===== config.mk =====
export PLATFORM = asap7
export DESIGN_NAME = branch_ctrl_flat
export DESIGN_NICKNAME = d
export VERILOG_FILES = /design/src/rtl/branch_ctrl_if.sv /design/src/rtl/branch_ctrl.sv /design/src/flat_wrapper.sv
export SDC_FILE = /design/constraint.sdc
export NUM_CORES = 1
export LEC_CHECK = 0
export BUFFER_PORTS_ARGS = -buffer_cell BUFx2_ASAP7_75t_R
export CELL_PAD_IN_SITES_DETAIL_PLACEMENT = 0
export CELL_PAD_IN_SITES_GLOBAL_PLACEMENT = 1
export CORE_ASPECT_RATIO = 0.5
export CORE_UTILIZATION = 53
export CORNER = BC
export DETAILED_ROUTE_END_ITERATION = 8
export GPL_TIMING_DRIVEN = 0
export PLACE_DENSITY = 0.92
export SLEW_MARGIN = 5
export SYNTH_ARGS = -nofsm -noshare
export SYNTH_HDL_FRONTEND = slang
export SYNTH_SLANG_ARGS = --single-unit

===== constraint.sdc =====
# times in ps, capacitances in fF
create_clock -name clk -period 640 [get_ports clk]
set_clock_uncertainty 5 [all_clocks]
set_input_delay 32 -clock clk [delete_from_list [all_inputs] [get_ports clk]]
set_output_delay 32 -clock clk [all_outputs]
set_load 0.5 [all_outputs]

===== src/rtl/branch_ctrl_if.sv =====
// Groups the PC-sequencing handshake between the PC block, decode/EX and branch_ctrl.
// Latency: none; this is only wiring.
// Backpressure: stall_req (replay) and mispredict (flush) are the only throttles carried here.
interface branch_ctrl_if #(
    parameter int Psize = 5
);
    // Fetch side: current PC and the hazard replay request from decode
    logic [Psize-1:0] fetch_pc;
    logic             stall_req;

    // Resolution side: outcome of the instruction sitting in EX
    logic             ex_is_branch;
    logic             ex_taken;
    logic [Psize-1:0] ex_target;

    // PC control outputs
    logic             take_branch;
    logic [Psize-1:0] predicted_target;
    logic             mispredict;
    logic [Psize-1:0] reg_pc_plus;
    logic             show;
    logic             flush;

    // Statistics
    logic [7:0]       br_count;
    logic [7:0]       mp_count;

    // The pipeline/testbench side drives PC and EX information and observes the controls
    modport master (
        output fetch_pc, stall_req, ex_is_branch, ex_taken, ex_target,
        input  take_branch, predicted_target, mispredict, reg_pc_plus, show, flush,
               br_count, mp_count
    );

    // The branch controller consumes PC and EX information and drives the controls
    modport slave (
        input  fetch_pc, stall_req, ex_is_branch, ex_taken, ex_target,
        output take_branch, predicted_target, mispredict, reg_pc_plus, show, flush,
               br_count, mp_count
    );
endinterface


===== src/rtl/branch_ctrl.sv =====
// Branch predictor and PC sequencer: direct-mapped BTB with 2-bit counters, ID/EX tracking, recovery.
// Latency: prediction is combinational on fetch_pc; resolution is combinational in EX, 2 cycles after fetch.
// Backpressure: mispredict squashes ID/EX; stall_req holds ID and bubbles EX; mispredict wins over stall.
module branch_ctrl #(
    parameter int Psize = 5,
    parameter int Bsize = 2
) (
    input  logic         clk,
    input  logic         nreset,
    branch_ctrl_if.slave bus
);

    localparam int NENT = 1 << Bsize;
    localparam int TW   = Psize - Bsize;

    // One BTB line: the tag is the PC bits above the index
    typedef struct packed {
        logic             valid;
        logic [TW-1:0]    tag;
        logic [Psize-1:0] target;
        logic [1:0]       ctr;
    } btb_entry_t;

    // Prediction record that travels alongside an instruction through ID and EX
    typedef struct packed {
        logic             v;
        logic [Psize-1:0] pc;
        logic             pred_taken;
        logic [Psize-1:0] pred_target;
    } meta_t;

    btb_entry_t btb_q [NENT];
    btb_entry_t btb_d [NENT];

    meta_t if_meta;
    meta_t id_q, id_d;
    meta_t ex_q, ex_d;

    logic [7:0] br_count_q, br_count_d;
    logic [7:0] mp_count_q, mp_count_d;

    // Fetch-side lookup signals
    logic [Bsize-1:0] f_idx;
    logic [TW-1:0]    f_tag;
    logic             f_hit;
    logic             f_pred_taken;
    logic [Psize-1:0] f_pred_target;

    // EX-side resolution signals
    logic [Bsize-1:0] e_idx;
    logic [TW-1:0]    e_tag;
    logic             e_hit;
    logic [1:0]       e_ctr;
    logic             ex_mp;
    logic             ex_resolved_br;
    logic [Psize-1:0] ex_pc_inc;
    logic [Psize-1:0] ex_recover_pc;

    // Look up the current fetch PC; a miss predicts not-taken with a zero target
    always_comb begin
        f_idx         = bus.fetch_pc[Bsize-1:0];
        f_tag         = bus.fetch_pc[Psize-1:Bsize];
        f_hit         = btb_q[f_idx].valid && (btb_q[f_idx].tag == f_tag);
        f_pred_taken  = f_hit && btb_q[f_idx].ctr[1];
        f_pred_target = f_hit ? btb_q[f_idx].target : '0;

        if_meta.v           = 1'b1;
        if_meta.pc          = bus.fetch_pc;
        if_meta.pred_taken  = f_pred_taken;
        if_meta.pred_target = f_pred_target;
    end

    // Resolve the EX instruction against its prediction and pick the recovery address
    always_comb begin
        e_idx = ex_q.pc[Bsize-1:0];
        e_tag = ex_q.pc[Psize-1:Bsize];
        e_hit = btb_q[e_idx].valid && (btb_q[e_idx].tag == e_tag);
        e_ctr = btb_q[e_idx].ctr;

        ex_mp = 1'b0;
        if (ex_q.v) begin
            if (bus.ex_is_branch) begin
                // Wrong direction, or right direction but stale target
                ex_mp = (bus.ex_taken != ex_q.pred_taken) ||
                        (bus.ex_taken && ex_q.pred_taken && (bus.ex_target != ex_q.pred_target));
            end else begin
                // A non-branch that redirected fetch must be undone
                ex_mp = ex_q.pred_taken;
            end
        end

        ex_resolved_br = ex_q.v && bus.ex_is_branch;

        // PC arithmetic wraps naturally at Psize bits
        ex_pc_inc = ex_q.pc + {{(Psize-1){1'b0}}, 1'b1};

        ex_recover_pc = '0;
        if (ex_q.v) begin
            if (bus.ex_is_branch && bus.ex_taken) begin
                ex_recover_pc = bus.ex_target;
            end else begin
                ex_recover_pc = ex_pc_inc;
            end
        end
    end

    // BTB training from the EX outcome; writes land at the edge so same-cycle reads see old data
    always_comb begin
        btb_d = btb_q;
        if (ex_q.v) begin
            if (bus.ex_is_branch) begin
                if (e_hit) begin
                    if (bus.ex_taken) begin
                        if (e_ctr != 2'b11) begin
                            btb_d[e_idx].ctr = e_ctr + 2'd1;
                        end
                        btb_d[e_idx].target = bus.ex_target;
                    end else if (e_ctr != 2'b00) begin
                        btb_d[e_idx].ctr = e_ctr - 2'd1;
                    end
                end else if (bus.ex_taken) begin
                    // Cold taken branch: allocate weakly-taken
                    btb_d[e_idx].valid  = 1'b1;
                    btb_d[e_idx].tag    = e_tag;
                    btb_d[e_idx].target = bus.ex_target;
                    btb_d[e_idx].ctr    = 2'b10;
                end
            end else if (ex_q.pred_taken) begin
                // Entry aliased onto a non-branch: drop it
                btb_d[e_idx].valid = 1'b0;
            end
        end
    end

    // BTB storage; reset leaves every line invalid and weakly not-taken
    always_ff @(posedge clk or negedge nreset) begin
        if (!nreset) begin
            for (int i = 0; i < NENT; i++) begin
                btb_q[i].valid  <= 1'b0;
                btb_q[i].tag    <= '0;
                btb_q[i].target <= '0;
                btb_q[i].ctr    <= 2'b01;
            end
        end else begin
            btb_q <= btb_d;
        end
    end

    // Metadata advance: mispredict squashes both stages, stall holds ID and bubbles EX
    always_comb begin
        id_d = id_q;
        ex_d = ex_q;
        if (ex_mp) begin
            id_d = '0;
            ex_d = '0;
        end else if (bus.stall_req) begin
            ex_d = '0;
        end else begin
            id_d = if_meta;
            ex_d = id_q;
        end
    end

    // Metadata stage registers
    always_ff @(posedge clk or negedge nreset) begin
        if (!nreset) begin
            id_q <= '0;
            ex_q <= '0;
        end else begin
            id_q <= id_d;
            ex_q <= ex_d;
        end
    end

    // Saturating statistics counters
    always_comb begin
        br_count_d = br_count_q;
        mp_count_d = mp_count_q;
        if (ex_resolved_br && (br_count_q != 8'hFF)) begin
            br_count_d = br_count_q + 8'd1;
        end
        if (ex_mp && (mp_count_q != 8'hFF)) begin
            mp_count_d = mp_count_q + 8'd1;
        end
    end

    // Counter registers
    always_ff @(posedge clk or negedge nreset) begin
        if (!nreset) begin
            br_count_q <= '0;
            mp_count_q <= '0;
        end else begin
            br_count_q <= br_count_d;
            mp_count_q <= mp_count_d;
        end
    end

    // Priority: mispredict over stall over prediction
    assign bus.take_branch      = f_pred_taken && !bus.stall_req && !ex_mp;
    assign bus.predicted_target = f_pred_target;
    assign bus.mispredict       = ex_mp;
    assign bus.reg_pc_plus      = ex_recover_pc;
    assign bus.show             = bus.stall_req && !ex_mp;
    assign bus.flush            = ex_mp;
    assign bus.br_count         = br_count_q;
    assign bus.mp_count         = mp_count_q;

endmodule

===== src/flat_wrapper.sv =====
// flat-port wrapper written by rule: the top's interface ports become plain ports
module branch_ctrl_flat 
#(
    parameter int Psize = 5,
    parameter int Bsize = 2
)
  (clk, nreset, bus_fetch_pc, bus_stall_req, bus_ex_is_branch, bus_ex_taken, bus_ex_target, bus_take_branch, bus_predicted_target, bus_mispredict, bus_reg_pc_plus, bus_show, bus_flush, bus_br_count, bus_mp_count);
  branch_ctrl_if #(.Psize(Psize)) bus_i ();
  input  logic clk;
  input  logic nreset;
  input wire logic [$bits(bus_i.fetch_pc)-1:0] bus_fetch_pc;
  input wire logic [$bits(bus_i.stall_req)-1:0] bus_stall_req;
  input wire logic [$bits(bus_i.ex_is_branch)-1:0] bus_ex_is_branch;
  input wire logic [$bits(bus_i.ex_taken)-1:0] bus_ex_taken;
  input wire logic [$bits(bus_i.ex_target)-1:0] bus_ex_target;
  output wire logic [$bits(bus_i.take_branch)-1:0] bus_take_branch;
  output wire logic [$bits(bus_i.predicted_target)-1:0] bus_predicted_target;
  output wire logic [$bits(bus_i.mispredict)-1:0] bus_mispredict;
  output wire logic [$bits(bus_i.reg_pc_plus)-1:0] bus_reg_pc_plus;
  output wire logic [$bits(bus_i.show)-1:0] bus_show;
  output wire logic [$bits(bus_i.flush)-1:0] bus_flush;
  output wire logic [$bits(bus_i.br_count)-1:0] bus_br_count;
  output wire logic [$bits(bus_i.mp_count)-1:0] bus_mp_count;
  assign bus_i.fetch_pc = bus_fetch_pc;
  assign bus_i.stall_req = bus_stall_req;
  assign bus_i.ex_is_branch = bus_ex_is_branch;
  assign bus_i.ex_taken = bus_ex_taken;
  assign bus_i.ex_target = bus_ex_target;
  assign bus_take_branch = bus_i.take_branch;
  assign bus_predicted_target = bus_i.predicted_target;
  assign bus_mispredict = bus_i.mispredict;
  assign bus_reg_pc_plus = bus_i.reg_pc_plus;
  assign bus_show = bus_i.show;
  assign bus_flush = bus_i.flush;
  assign bus_br_count = bus_i.br_count;
  assign bus_mp_count = bus_i.mp_count;
  branch_ctrl #(.Psize(Psize), .Bsize(Bsize)) u_core (.clk(clk), .nreset(nreset), .bus(bus_i));
endmodule

== Word level (Yosys, flattened, before mapping) ==
Cells that the tools add are included.

* Output and inout bits: 30
* Input bits: 15
* Logic and storage cells: 107
* Flip-flop bits (word level): 84

* Bitwise operators: 2
* Equal/unequal tests: 10
* Reduce and logical (&&, ||, !) cells: 19
* Mux-type cells: 42
* $lt $le $gt $ge: 3
* Add/sub/neg operators: 5

{| class="wikitable"
|+ Operator list
! operator !! count
|-
| 44-bit 2-to-1 mux || 11
|-
| 44-bit bitwise mux || 8
|-
| 11-bit demux with 2-bit select || 4
|-
| 11-bit 2-to-1 mux || 5
|-
| 12-bit 2-to-1 mux || 4
|-
| 11-bit binary-select mux with 2-bit select || 2
|-
| 8-bit by 1-bit adder with 8-bit output, second input constant || 2
|-
| 8-bit != test, second input constant || 2
|-
| 5-bit 2-to-1 mux || 3
|-
| 1-bit logical AND || 13
|-
| 10-bit 2-to-1 mux || 1
|-
| 7-bit 2-to-1 mux || 1
|-
| 3-bit == test || 2
|-
| 3-bit >= comparator, second input constant || 2
|-
| 3-bit by 1-bit != test with 1-bit output, second input constant || 2
|-
| 2-bit NOT with 3-bit output || 2
|-
| 5-bit by 1-bit adder with 5-bit output, second input constant || 1
|-
| 5-bit != test || 1
|-
| 4-bit AND reduction || 1
|-
| 2-bit nonzero test || 2
|-
| 3-bit by 1-bit less-than comparator with 1-bit output, second input constant || 1
|-
| 2-bit by 1-bit adder with 2-bit output, second input constant || 1
|-
| 1-bit logical NOT || 2
|-
| 1-bit 2-to-1 mux || 2
|-
| 6 further kinds || 6
|}

== Logic depth before layout (Yosys ltp) ==
Gate-level depths: netlist of run 1.

* Word-level depth: 15
* Mapped depth: 10
* Gate-level depth less buffers: 8

== Worst setup path before layout of run 1 ==
No wires, ideal clock.

* Kind: reg-to-reg
* Start point: reg u_core.ex_q, in the netlist u_core.e_idx[0]
* End point: reg u_core.btb_q[0] (netlist name)
* Arrival time: 224.0 ps
* Required time: 620.3 ps
* Stages on the path, launching flop included: 9
* Buffers on the path: 1
* Path slack: 396.3 ps
* Clock period less this slack: 243.7 ps
* Setup time: 14.7 ps
* Cell sequence: DFFASRHQNx1 INVx1 OA211x2 OR3x1 AOI211x1 AND2x4 BUFx6f AND5x1 AO21x1

* Longest elaborated chain between the ends: 15
* Elaborated cells between the ends (all ways): 40
* Classes of those cells: add/sub (2); order compare (2); eq/ne (4); mux (27); bitwise (1); reduce/logical (4)

{| class="wikitable"
|+ Ends and longest elaborated chain
! what !! line !! RTL
|-
| from (decl) || branch_ctrl.sv:37 || <nowiki>meta_t ex_q, ex_d;</nowiki>
|-
| from (signal assigned) || branch_ctrl.sv:168 || <nowiki>ex_q <= '0;</nowiki>
|-
| from (signal assigned) || branch_ctrl.sv:171 || <nowiki>ex_q <= ex_d;</nowiki>
|-
| 2-bit NOT with 3-bit output (not written as such) * || -- ||
|-
| 11-bit binary-select mux with 2-bit select (tied with other cells) || branch_ctrl.sv:77, branch_ctrl.sv:78 ||
|-
| 11-bit 2-to-1 mux (not written as such) / 1-bit logical AND (equally long branches) || -- ||
|-
| 11-bit 2-to-1 mux (not written as such) / 2-bit 2-to-1 mux (equally long branches) || -- ||
|-
| 2-bit by 1-bit adder with 2-bit output / 11-bit demux with 2-bit select (equally long branches) || branch_ctrl.sv:115, branch_ctrl.sv:119, branch_ctrl.sv:126 ||
|-
| 44-bit bitwise mux || branch_ctrl.sv:115 || <nowiki>btb_d[e_idx].ctr = e_ctr + 2'd1;</nowiki>
|-
| 44-bit 2-to-1 mux || branch_ctrl.sv:114 || <nowiki>if (e_ctr != 2'b11) begin</nowiki>
|-
| 44-bit 2-to-1 mux || branch_ctrl.sv:113 || <nowiki>if (bus.ex_taken) begin</nowiki>
|-
| 44-bit 2-to-1 mux || branch_ctrl.sv:112 || <nowiki>if (e_hit) begin</nowiki>
|-
| 44-bit 2-to-1 mux || branch_ctrl.sv:111 || <nowiki>if (bus.ex_is_branch) begin</nowiki>
|-
| 44-bit 2-to-1 mux || branch_ctrl.sv:110 || <nowiki>if (ex_q.v) begin</nowiki>
|-
| 44-bit bitwise mux || branch_ctrl.sv:117 || <nowiki>btb_d[e_idx].target = bus.ex_target;</nowiki>
|-
| 44-bit 2-to-1 mux || branch_ctrl.sv:113 ||
|-
| 44-bit 2-to-1 mux || branch_ctrl.sv:112 ||
|-
| 44-bit 2-to-1 mux || branch_ctrl.sv:111 ||
|-
| to (signal assigned) || branch_ctrl.sv:145 || <nowiki>btb_q <= btb_d;</nowiki>
|-
| to (decl) || branch_ctrl.sv:32 || <nowiki>btb_entry_t btb_q [NENT];</nowiki>
|}

Every way passes the cells marked *; elsewhere a longest branch is shown, timed or not. The select of a mux whose other input is x is not followed.
A chain may end at the register's enable or synchronous reset.

== Worst setup path after layout of run 1 ==
* Start point: reg u_core.ex_q, in the netlist u_core.e_idx[1]
* End point: out bus_reg_pc_plus[4]

* Longest elaborated chain between the ends: 3

{| class="wikitable"
|+ Ends and longest elaborated chain
! what !! line !! RTL
|-
| 5-bit by 1-bit adder with 5-bit output || branch_ctrl.sv:95 || <nowiki>ex_pc_inc = ex_q.pc + {{(Psize-1){1'b0}}, 1'b1};</nowiki>
|-
| 5-bit 2-to-1 mux || branch_ctrl.sv:99 || <nowiki>if (bus.ex_is_branch && bus.ex_taken) begin</nowiki>
|-
| 5-bit 2-to-1 mux || branch_ctrl.sv:98 || <nowiki>if (ex_q.v) begin</nowiki>
|-
| to (decl) || flat_wrapper.sv:19 || <nowiki>output wire logic [$bits(bus_i.reg_pc_plus)-1:0] bus_reg_pc_plus;</nowiki>
|}

No other way between the ends.

==> summary.txt, run 1 <==
RSZ-0062 raised after global routing: false
Lkg Pwr: 41.87 nW
Bufs on Longest Clock Path: 2
top cell type by total area after synthesis: DFFASRHQNx1
Post-Route WL: 1.410 mm
worst hold start: bus_fetch_pc[3]
top cell type's share of synthesized area: 45.71%
worst reg-to-reg path cell count: 8
Mapped Cells: 490
CP max stage delay: 56 ps
Pins Over Slew Limit: 0
crit path capture type: output pin
Final min period: 311.6 ps
FF-to-FF Start: u_core.e_idx[0]$_DFF_PN0_
post-synthesis adder-cell area fraction: 0%
sequential fraction of the synthesis area: 45.71%
number of DRC markers in iteration 0: 120
CTS Sinks: 84
largest family of logic cells by synthesized area: compound AO/OA/AOI/OAI gates
Antenna Nets Post-Route: 0
prevailing post-synth register cell: DFFASRHQNx1
crit start category: flop
Commonest cells post-synth: DFFASRHQNx1 (84), INVx1 (60), AO21x1 (51)
DIE HEIGHT: 10.11 um
first-pass GRT wire length: 2.236 mm
area share of and/or/nand/nor cells after synthesis: 19.82%
reg2reg end: u_core.btb_q[41]$_DFFE_PN0P_
Setup TNS Final: 0 ps
Mapped Area: 69.66 um2
GP Congestion: 0.5959
DR vias: 4994
Fillers: 698
Initial Util: 55.10%
CTS tree: done
Hold Path Sink: u_core.id_q[9]$_DFFE_PN0P_
post-synthesis compound-gate area fraction: 21.77%
Yosys cell types: 36
Synth area leaders: DFFASRHQNx1 (46%), AO21x1 (6.4%), NAND2x1 (5.7%)
final setup fails: 0
Worst-Skew Late Latency: 50 ps
worst-path fanout max: 10
final-report hold violation count: 0
Slew @ Worst Pin: 69.66 ps
peak supply drop: 2.495 mV
H-tree depth: 3
Clk Tree Root Cell: BUFx4
die area: 184.1 um2
Core Box Area: 126.4 um2
dpl hpwl: 1.009 mm
count leader, synth: DFFASRHQNx1
Nets: 653
clk slew on worst S/H paths: 22 ps
Synth async-reset ratio: 100.0%
DIE WIDTH: 18.21 um
FP Rows: 29
Vias per Instance: 7.124
Routed WL per cell: 2.011 um
Synth Area per Inst: 0.1422 um2
XOR/XNOR Fraction of Synth Area: 5.295%
# port buffers: 42
flop2flop setup slack: 356 ps
Period Utilization, post-route: 48.68%
status: finished, final reports clean
gr ovfl total: 0
M3 wire length: 671 um
wire length on M4: 190 um
yosys warns: 1
maxcap violations: 0
vias in the first global route: 4469
Critical Path RT: 603 ps
Cell Chain, Critical Path: BUFx6f > BUFx2 > OR3x1 > NOR2x1 > XOR2x2 > NOR2x1 > AO21x1 > AND2x2 > BUFx2
WHS: 4.148 ps
antenna diode count: 0
GR Util All Layers: 9.796%
crit path DAT: 275 ps
CP max stage cell: DFFASRHQNx1
router iterations before antenna repair: 3
Max Freq: 3.210 GHz
Slew HR: 78.23%
HP Class: in2reg
area grow syn2layout: 16.91%
Pwr per Cell Area: 7776 mW/mm2
Min-Delay Path Depth: 4
Synth Register Bits: 84
DRC Markers: 0
share of layout cells above drive strength 1: 32.04%
Crit Path Class: reg2out
io pins: 45
total CTS buffers: 9
largest net degree at the start of global routing: 85
WL M2: 503 um
## flip-flops by register name, summed over array words and instances (netlist names)
register / cells
u_core.e_tag: 3
u_core.bus.br_count: 8
u_core.e_idx: 2
u_core.id_q: 12
u_core.btb_q: 44
u_core.ex_q: 7
u_core.bus.mp_count: 8
## where the power goes
group	internal (mW)	switching (mW)	total [mW]
Clock	0.0572	0.0763	0.134
Sequential	0.227	0.0397	0.266
Combinational	0.129	0.104	0.233
Total	0.413	0.220	0.633
## worst max-delay path by stage
stage,startpoint,endpoint,cells past startpoint
3_5_place_dp,u_core.e_idx[0]$_DFF_PN0_,u_core.btb_q[41]$_DFFE_PN0P_,8
2_1_floorplan,u_core.e_idx[0]$_DFF_PN0_,u_core.btb_q[0]$_DFFE_PN1P_,8
3_3_place_gp,u_core.e_idx[0]$_DFF_PN0_,u_core.btb_q[41]$_DFFE_PN0P_,8
6_report,u_core.e_idx[1]$_DFF_PN0_,bus_reg_pc_plus[4],9
5_1_grt,u_core.ex_q[5]$_DFF_PN0_,bus_take_branch,9
4_1_cts,u_core.ex_q[5]$_DFF_PN0_,bus_take_branch,9
## cell families (layout without fill, tap and decap cells)
kind of cell	Yosys count	in the layout
DFF	84	84
and+or+nand+nor	149	149
buffers and inverters	89	159
xor gates and xnor gates	23	23
other	1	84
AOI/OAI and AO/OA	144	144
## routing by layer
| metal | share of wire (%) | track usage [%] | vias to the layer above |
|---|---|---|---|
| M2 | 36 | 23.66 | 2716 |
| M5 | 3.1 | 2.521 | 0 |
| M4 | 13 | 2.668 | 40 |
| M1 | - | - | 1867 |
| M6 | 0 | 0 | 0 |
| M7 | 0 | 0 | - |
| M3 | 48 | 19.15 | 371 |
## what timing repair did
action                     in CTS  in global routing
gates resized for setup         0                  0
setup buffers                   0                  0
setup endpoints to repair       0                  0
hold buffers                    7                  3
hold endpoints to repair       17                 11
## critical path: cells and delay by family (launching register included)
| family | cells | cell delay [ps] |
|---|---|---|
| buffers and inverters | 3 | 61 |
| and+or+nand+nor | 4 | 61 |
| DFF | 1 | 56 |
| xor gates and xnor gates | 1 | 26 |
| AOI/OAI and AO/OA | 1 | 16 |
## area by class of cell
class                      instances  area (um2)  area share [%]
buffer                            26       2.289           2.811
clock buffer                      11       1.327           1.629
clock inverter                     5      0.6998          0.8593
inverter                          63       2.829           3.473
multi-input combinational        316       32.66           40.10
sequential                        84       31.84           39.10
tap                               58       1.691           2.077
tie                               84       3.674           4.511
timing repair buffer              54       4.432           5.442
## metrics by stage
step,util [%],worst slack [ps],instances,instance area (um2),power [mW]
2_1_floorplan,-,396.3,573,73.29,0.4552
3_3_place_gp,61.73,363.9,673,78.05,0.4987
3_5_place_dp,61.73,364.0,673,78.05,0.5010
4_1_cts,63.74,329.1,696,80.58,0.6321
5_1_grt,64.42,319.7,701,81.44,0.6532
6_report,64.42,328.4,701,81.44,0.6333
## layout by cell type (no fill, tap or decap), drive strengths merged, types with 2 or more instances in the layout
cell type | netlist | routed
AND2 | 26 | 26
AND3 | 16 | 16
AND4 | 2 | 2
AND5 | 5 | 5
AO21 | 52 | 52
AO32 | 11 | 11
AOI21 | 11 | 11
AOI211 | 2 | 2
BUF | 26 | 91
DFFASRHQN | 84 | 84
INV | 63 | 67
NAND2 | 46 | 46
NAND3 | 2 | 2
NOR2 | 27 | 27
OA21 | 31 | 31
OA211 | 22 | 22
OAI21 | 11 | 11
OR3 | 13 | 13
OR4 | 6 | 6
OR5 | 4 | 4
TIEHI | 1 | 84
XNOR2 | 18 | 18
XOR2 | 5 | 5
Note: power is estimated with default switching activity, not from simulation.
==> run 2, diff against run 1 <==
--- a/config.mk
+++ b/config.mk
@@ -9,11 +9,11 @@
 export CELL_PAD_IN_SITES_DETAIL_PLACEMENT = 0
 export CELL_PAD_IN_SITES_GLOBAL_PLACEMENT = 1
 export CORE_ASPECT_RATIO = 0.5
-export CORE_UTILIZATION = 53
+export CORE_UTILIZATION = 49
 export CORNER = BC
 export DETAILED_ROUTE_END_ITERATION = 8
 export GPL_TIMING_DRIVEN = 0
-export PLACE_DENSITY = 0.92
+export PLACE_DENSITY = 0.86
 export SLEW_MARGIN = 5
 export SYNTH_ARGS = -nofsm -noshare
 export SYNTH_HDL_FRONTEND = slang
==> constraint.sdc (replaced) <==
# times in ps, capacitances in fF
create_clock -name clk -period 290 [get_ports clk]
set_clock_uncertainty 5 [all_clocks]
set_input_delay 14.5 -clock clk [delete_from_list [all_inputs] [get_ports clk]]
set_output_delay 14.5 -clock clk [all_outputs]
set_load 0.5 [all_outputs]
==> summary.txt, run 2 (synthesized netlist as in run 1, its figures left out) <==
maxcap violations: 0
Bufs on Longest Clock Path: 2
final setup fails: 0
number of DRC markers in iteration 0: 68
CTS Sinks: 84
Clk Tree Root Cell: BUFx4
vias in the first global route: 4637
Final Non-Filler Cells: 721
Hold Path Sink: u_core.id_q[6]$_DFFE_PN0P_
H-tree depth: 3
Pins Over Slew Limit: 0
Antenna Nets Post-Route: 0
gr ovfl total: 0
total power: 1.406 mW
largest net degree at the start of global routing: 85
DRC Markers: 0
Max Freq: 3.526 GHz
crit path capture type: output pin
worst-path fanout max: 7
WL M2: 583 um
WHS: 3.790 ps
Period Utilization, post-route: 97.80%
M3 wire length: 699 um
CP max stage cell: DFFASRHQNx1
# port buffers: 42
FF-to-FF Start: u_core.e_idx[0]$_DFF_PN0_
Post-Route WL: 1.473 mm
Nets: 671
Core Box Area: 136.0 um2
Slew HR: 77.10%
Final min period: 283.6 ps
HP Class: in2reg
status: finished, final reports clean
worst hold start: bus_stall_req
Crit path buffers/inverters: 4
DP Cell Count: 675
GR Util All Layers: 9.294%
Min-Delay Path Depth: 4
first-pass GRT wire length: 2.310 mm
Cell Chain, Critical Path: AOI21x1 > OA211x2 > AO221x1 > BUFx6f > NAND2x2 > INVx4 > OA211x2 > BUFx6f > BUFx2
dpl hpwl: 1.028 mm
DIE HEIGHT: 10.43 um
antenna diode count: 0
Crit Path Class: reg2out
Fillers: 776
die area: 196.8 um2
most frequent cells in the layout: BUFx2 (85), DFFASRHQNx1 (84), TIEHIx1 (84)
worst reg-to-reg path cell count: 8
Slew @ Worst Pin: 73.28 ps
total CTS buffers: 9
peak supply drop: 3.335 mV
Routed WL per cell: 2.043 um
Vias per Instance: 7.012
Setup TNS Final: 0 ps
final-report hold violation count: 0
CP max stage delay: 48 ps
share of layout cells above drive strength 1: 33.89%
Largest Register: u_core.btb_q
RSZ-0062 raised after global routing: false
Pwr per Cell Area: 16920 mW/mm2
clk slew on worst S/H paths: 22 ps
crit start category: flop
Worst-Skew Late Latency: 50 ps
CTS tree: done
area grow syn2layout: 19.28%
CP top delay family: compound AO/OA/AOI/OAI gates
crit path DAT: 264 ps
router iterations before antenna repair: 3
DR vias: 5056
FP Rows: 30
reg2reg end: u_core.btb_q[41]$_DFFE_PN0P_
Largest regs: u_core.btb_q: 44 flops, u_core.id_q: 12 flops
Lkg Pwr: 42.94 nW
DIE WIDTH: 18.86 um
Initial Util: 51.21%
Critical Path RT: 271 ps
GP Congestion: 0.5844
most common cell after layout, fill and taps aside: BUFx2
io pins: 45
flop2flop setup slack: 15 ps
max reg flops: 44
wire length on M4: 152 um
-- run 2: repair_timing --
item                                   CTS  global route
hold buffers                            20             5
endpoints found under the hold margin   34            27
setup buffers                            4             0
setup endpoints to repair                2             1
gates cloned                             0             0
gates resized for setup                  0             0
-- run 2: layout make-up --
class	count	area (um2)	area share [%]
Timing Repair Buffer	73	5.876	7.071
Sequential cell	84	31.84	38.32
Inverter	63	2.829	3.404
Tie cell	84	3.674	4.422
Multi-Input combinational cell	316	32.66	39.31
Clock buffer	11	1.327	1.597
Buffer	25	2.216	2.667
Clock inverter	5	0.9185	1.105
Tap cell	60	1.750	2.106
-- run 2: stage by stage --
stage | utilization, % | setup slack [ps] | cell area (um2)
3_5_place_dp | 57.42 | 12.36 | 78.11
6_report | 61.08 | 6.367 | 83.09
5_1_grt | 61.08 | 0.5874 | 83.09
4_1_cts | 60.40 | 4.464 | 82.16
3_3_place_gp | 57.42 | 13.94 | 78.11
2_1_floorplan | - | 46.26 | 73.29
-- run 2: worst max-delay path by stage --
| stage | from | to | slack, ps | cells past startpoint |
|---|---|---|---|---|
| 6_report | u_core.ex_q[5]$_DFF_PN0_ | bus_take_branch | 6 | 9 |
| 5_1_grt | u_core.ex_q[5]$_DFF_PN0_ | bus_take_branch | 0.6 | 9 |
| 4_1_cts | u_core.e_idx[1]$_DFF_PN0_ | bus_reg_pc_plus[4] | 4 | 9 |
| 3_5_place_dp | u_core.e_idx[0]$_DFF_PN0_ | u_core.btb_q[41]$_DFFE_PN0P_ | 12 | 8 |
| 3_3_place_gp | u_core.e_idx[0]$_DFF_PN0_ | u_core.btb_q[41]$_DFFE_PN0P_ | 14 | 8 |
| 2_1_floorplan | u_core.e_idx[0]$_DFF_PN0_ | u_core.btb_q[0]$_DFFE_PN1P_ | 46 | 8 |
-- run 2: where the power goes --
| part | switching [mW] | internal [mW] | leakage [nW] |
|---|---|---|---|
| logic | 0.232 | 0.290 | 31.8 |
| clock network | 0.169 | 0.127 | 1.45 |
| registers | 0.0879 | 0.500 | 9.64 |
-- run 2: tightest hold or removal path: stages --
cell and delay, ps:
BUFx2 10, BUFx2 15, NAND2x1 6, OA211x2 24
-- run 2: routing by layer --
metal	share of wire (%)	track usage, %
M7	0	0
M6	0	0
M5	2.6	2.415
M4	10	2.458
M3	47	17.83
M2	40	22.77
==> run 3, diff against run 2 <==
--- a/config.mk
+++ b/config.mk
@@ -12,7 +12,6 @@
 export CORE_UTILIZATION = 49
 export CORNER = BC
 export DETAILED_ROUTE_END_ITERATION = 8
-export GPL_TIMING_DRIVEN = 0
 export PLACE_DENSITY = 0.86
 export SLEW_MARGIN = 5
 export SYNTH_ARGS = -nofsm -noshare
==> summary.txt, run 3 (synthesized netlist as in run 1, its figures left out) <==
status: finished, final reports clean
CP most frequent cell: OA211x2
worst-path fanout max: 11
Largest regs: u_core.btb_q: 44 flops, u_core.id_q: 12 flops
Pwr per Cell Area: 17150 mW/mm2
post-layout util: 59.59%
router iterations before antenna repair: 4
Worst-Skew Late Latency: 51 ps
CP top delay family: compound AO/OA/AOI/OAI gates
dpl hpwl: 1.053 mm
Slew @ Worst Pin: 107.4 ps
total CTS buffers: 9
flop2flop setup slack: 28 ps
crit path DAT: 259 ps
first-pass GRT wire length: 2.289 mm
area grow syn2layout: 16.37%
Initial Util: 51.21%
CTS tree: done
Bufs on Longest Clock Path: 2
Setup TNS Final: 0 ps
Cell Chain, Critical Path: NAND2x1 > OA211x2 > AO21x1 > XNOR2x2 > AND4x2 > OA211x2 > BUFx2
CTS Sinks: 84
crit start category: flop
multi-input logic area: 32.69 um2
FP Rows: 30
CP max stage cell: DFFASRHQNx1
CP max stage delay: 53 ps
Max Freq: 3.593 GHz
final-report hold violation count: 0
Final min period: 278.3 ps
Vias per Instance: 7.277
DRC Markers: 0
Nets: 654
Largest Register: u_core.btb_q
gr ovfl total: 0
maxcap violations: 0
vias in the first global route: 4506
number of DRC markers in iteration 0: 138
Crit Path Class: reg2out
clk slew on worst S/H paths: 21 ps
# port buffers: 44
Lkg Pwr: 40.68 nW
crit path capture type: output pin
GR Util All Layers: 9.152%
peak supply drop: 3.728 mV
io pins: 45
total power: 1.390 mW
Period Utilization, post-route: 95.98%
Critical Path RT: 271 ps
H-tree depth: 3
Final Instance Area: 81.06 um2
antenna diode count: 0
final setup fails: 0
Crit path buffers/inverters: 1
Fillers: 724
Pins Over Slew Limit: 0
Placed Area: 76.72 um2
largest net degree at the start of global routing: 33
RSZ-0062 raised after global routing: false
DIE HEIGHT: 10.43 um
HP Class: in2reg
die area: 196.8 um2
DR vias: 5123
Antenna Nets Post-Route: 0
Post-Route WL: 1.470 mm
DIE WIDTH: 18.86 um
GP Congestion: 0.5872
Clk Tree Root Cell: BUFx4
register area: 31.84 um2
Core Box Area: 136.0 um2
share of layout cells above drive strength 1: 32.45%
max reg flops: 44
most frequent cells in the layout: DFFASRHQNx1 (84), TIEHIx1 (84), BUFx2 (72)
Slew HR: 66.44%
Routed WL per cell: 2.088 um
run 3: changes by cell type in the layout (fill, tap and decap cells not counted), sizes merged:
| cell | delta |
|---|---|
| BUF | -18 |
| INV | +1 |
run 3: final timing paths:
kind | from | endpoint | cells after the start
hold / removal | bus_stall_req | u_core.id_q[6]$_DFFE_PN0P_ | 4
max in group asynchronous | nreset | u_core.btb_q[32]$_DFFE_PN0P_ | 5
min in group asynchronous | nreset | u_core.btb_q[33]$_DFFE_PN1P_ | 5
hold reg to reg | u_core.bus.br_count[7]$_DFFE_PN0P_ | u_core.bus.br_count[7]$_DFFE_PN0P_ | 1
setup reg to reg | u_core.e_idx[1]$_DFF_PN0_ | u_core.btb_q[41]$_DFFE_PN0P_ | 8
setup / recovery | u_core.btb_q[20]$_DFFE_PN0P_ | bus_take_branch | 7
run 3: metrics by stage:
| stage | setup slack (ps) | instances | hold slack [ps] |
|---|---|---|---|
| 4_1_cts | 1.156 | 704 | 1.171 |
| 6_report | 11.66 | 704 | 2.274 |
| 3_5_place_dp | 30.86 | 659 | 22.90 |
| 2_1_floorplan | 46.26 | 573 | -16.29 |
| 3_3_place_gp | 30.35 | 659 | 22.81 |
| 5_1_grt | 3.781 | 704 | 1.082 |
run 3: timing repair:
| action | 4_1_cts | 5_1_grt |
|---|---|---|
| endpoints found under the hold margin | 65 | 0 |
| cloned | 0 | 0 |
| pin swaps | 1 | 0 |
| endpoints found under the setup margin | 1 | 1 |
| setup buffers | 1 | 0 |
| hold buffers | 28 | 0 |
| resized for setup | 0 | 2 |
run 3: final cells by class:
type                    count  area share (%)
multi-input cells         316           40.32
flip-flops and latches     84           39.28
repair buffers             81           7.518
tie cells                  84           4.532
inverters                  63           3.489
well taps                  60           2.158
clock buffers              10           1.421
clock inverters             6           1.277
run 3: routing by layer:
| layer | up-vias | part of all wire (%) | wire [um] | global-route usage (%) |
|---|---|---|---|---|
| M6 | 0 | 0 | 0 | 0 |
| M3 | 385 | 46 | 672 | 17.28 |
| M5 | 0 | 2.3 | 34 | 2.094 |
| M4 | 37 | 13 | 194 | 2.969 |
| M2 | 2832 | 39 | 569 | 22.48 |
| M1 | 1869 | - | - | - |
| M7 | - | 0 | 0 | 0 |
run 3: worst reg2reg max path, delay by kind of cell (launching register included):
family | cells | stage delay (ps)
AND/OR/NAND/NOR | 2 | 53
XOR/XNOR | 1 | 27
AO/OA/AOI/OAI | 3 | 68
flip-flops | 1 | 45
buffers and inverters | 2 | 51
run 3: power breakdown:
part | internal (mW) | leakage, nW | switching [mW]
clock network | 0.115 | 1.40 | 0.174
logic | 0.281 | 29.6 | 0.230
registers | 0.500 | 9.64 | 0.0904
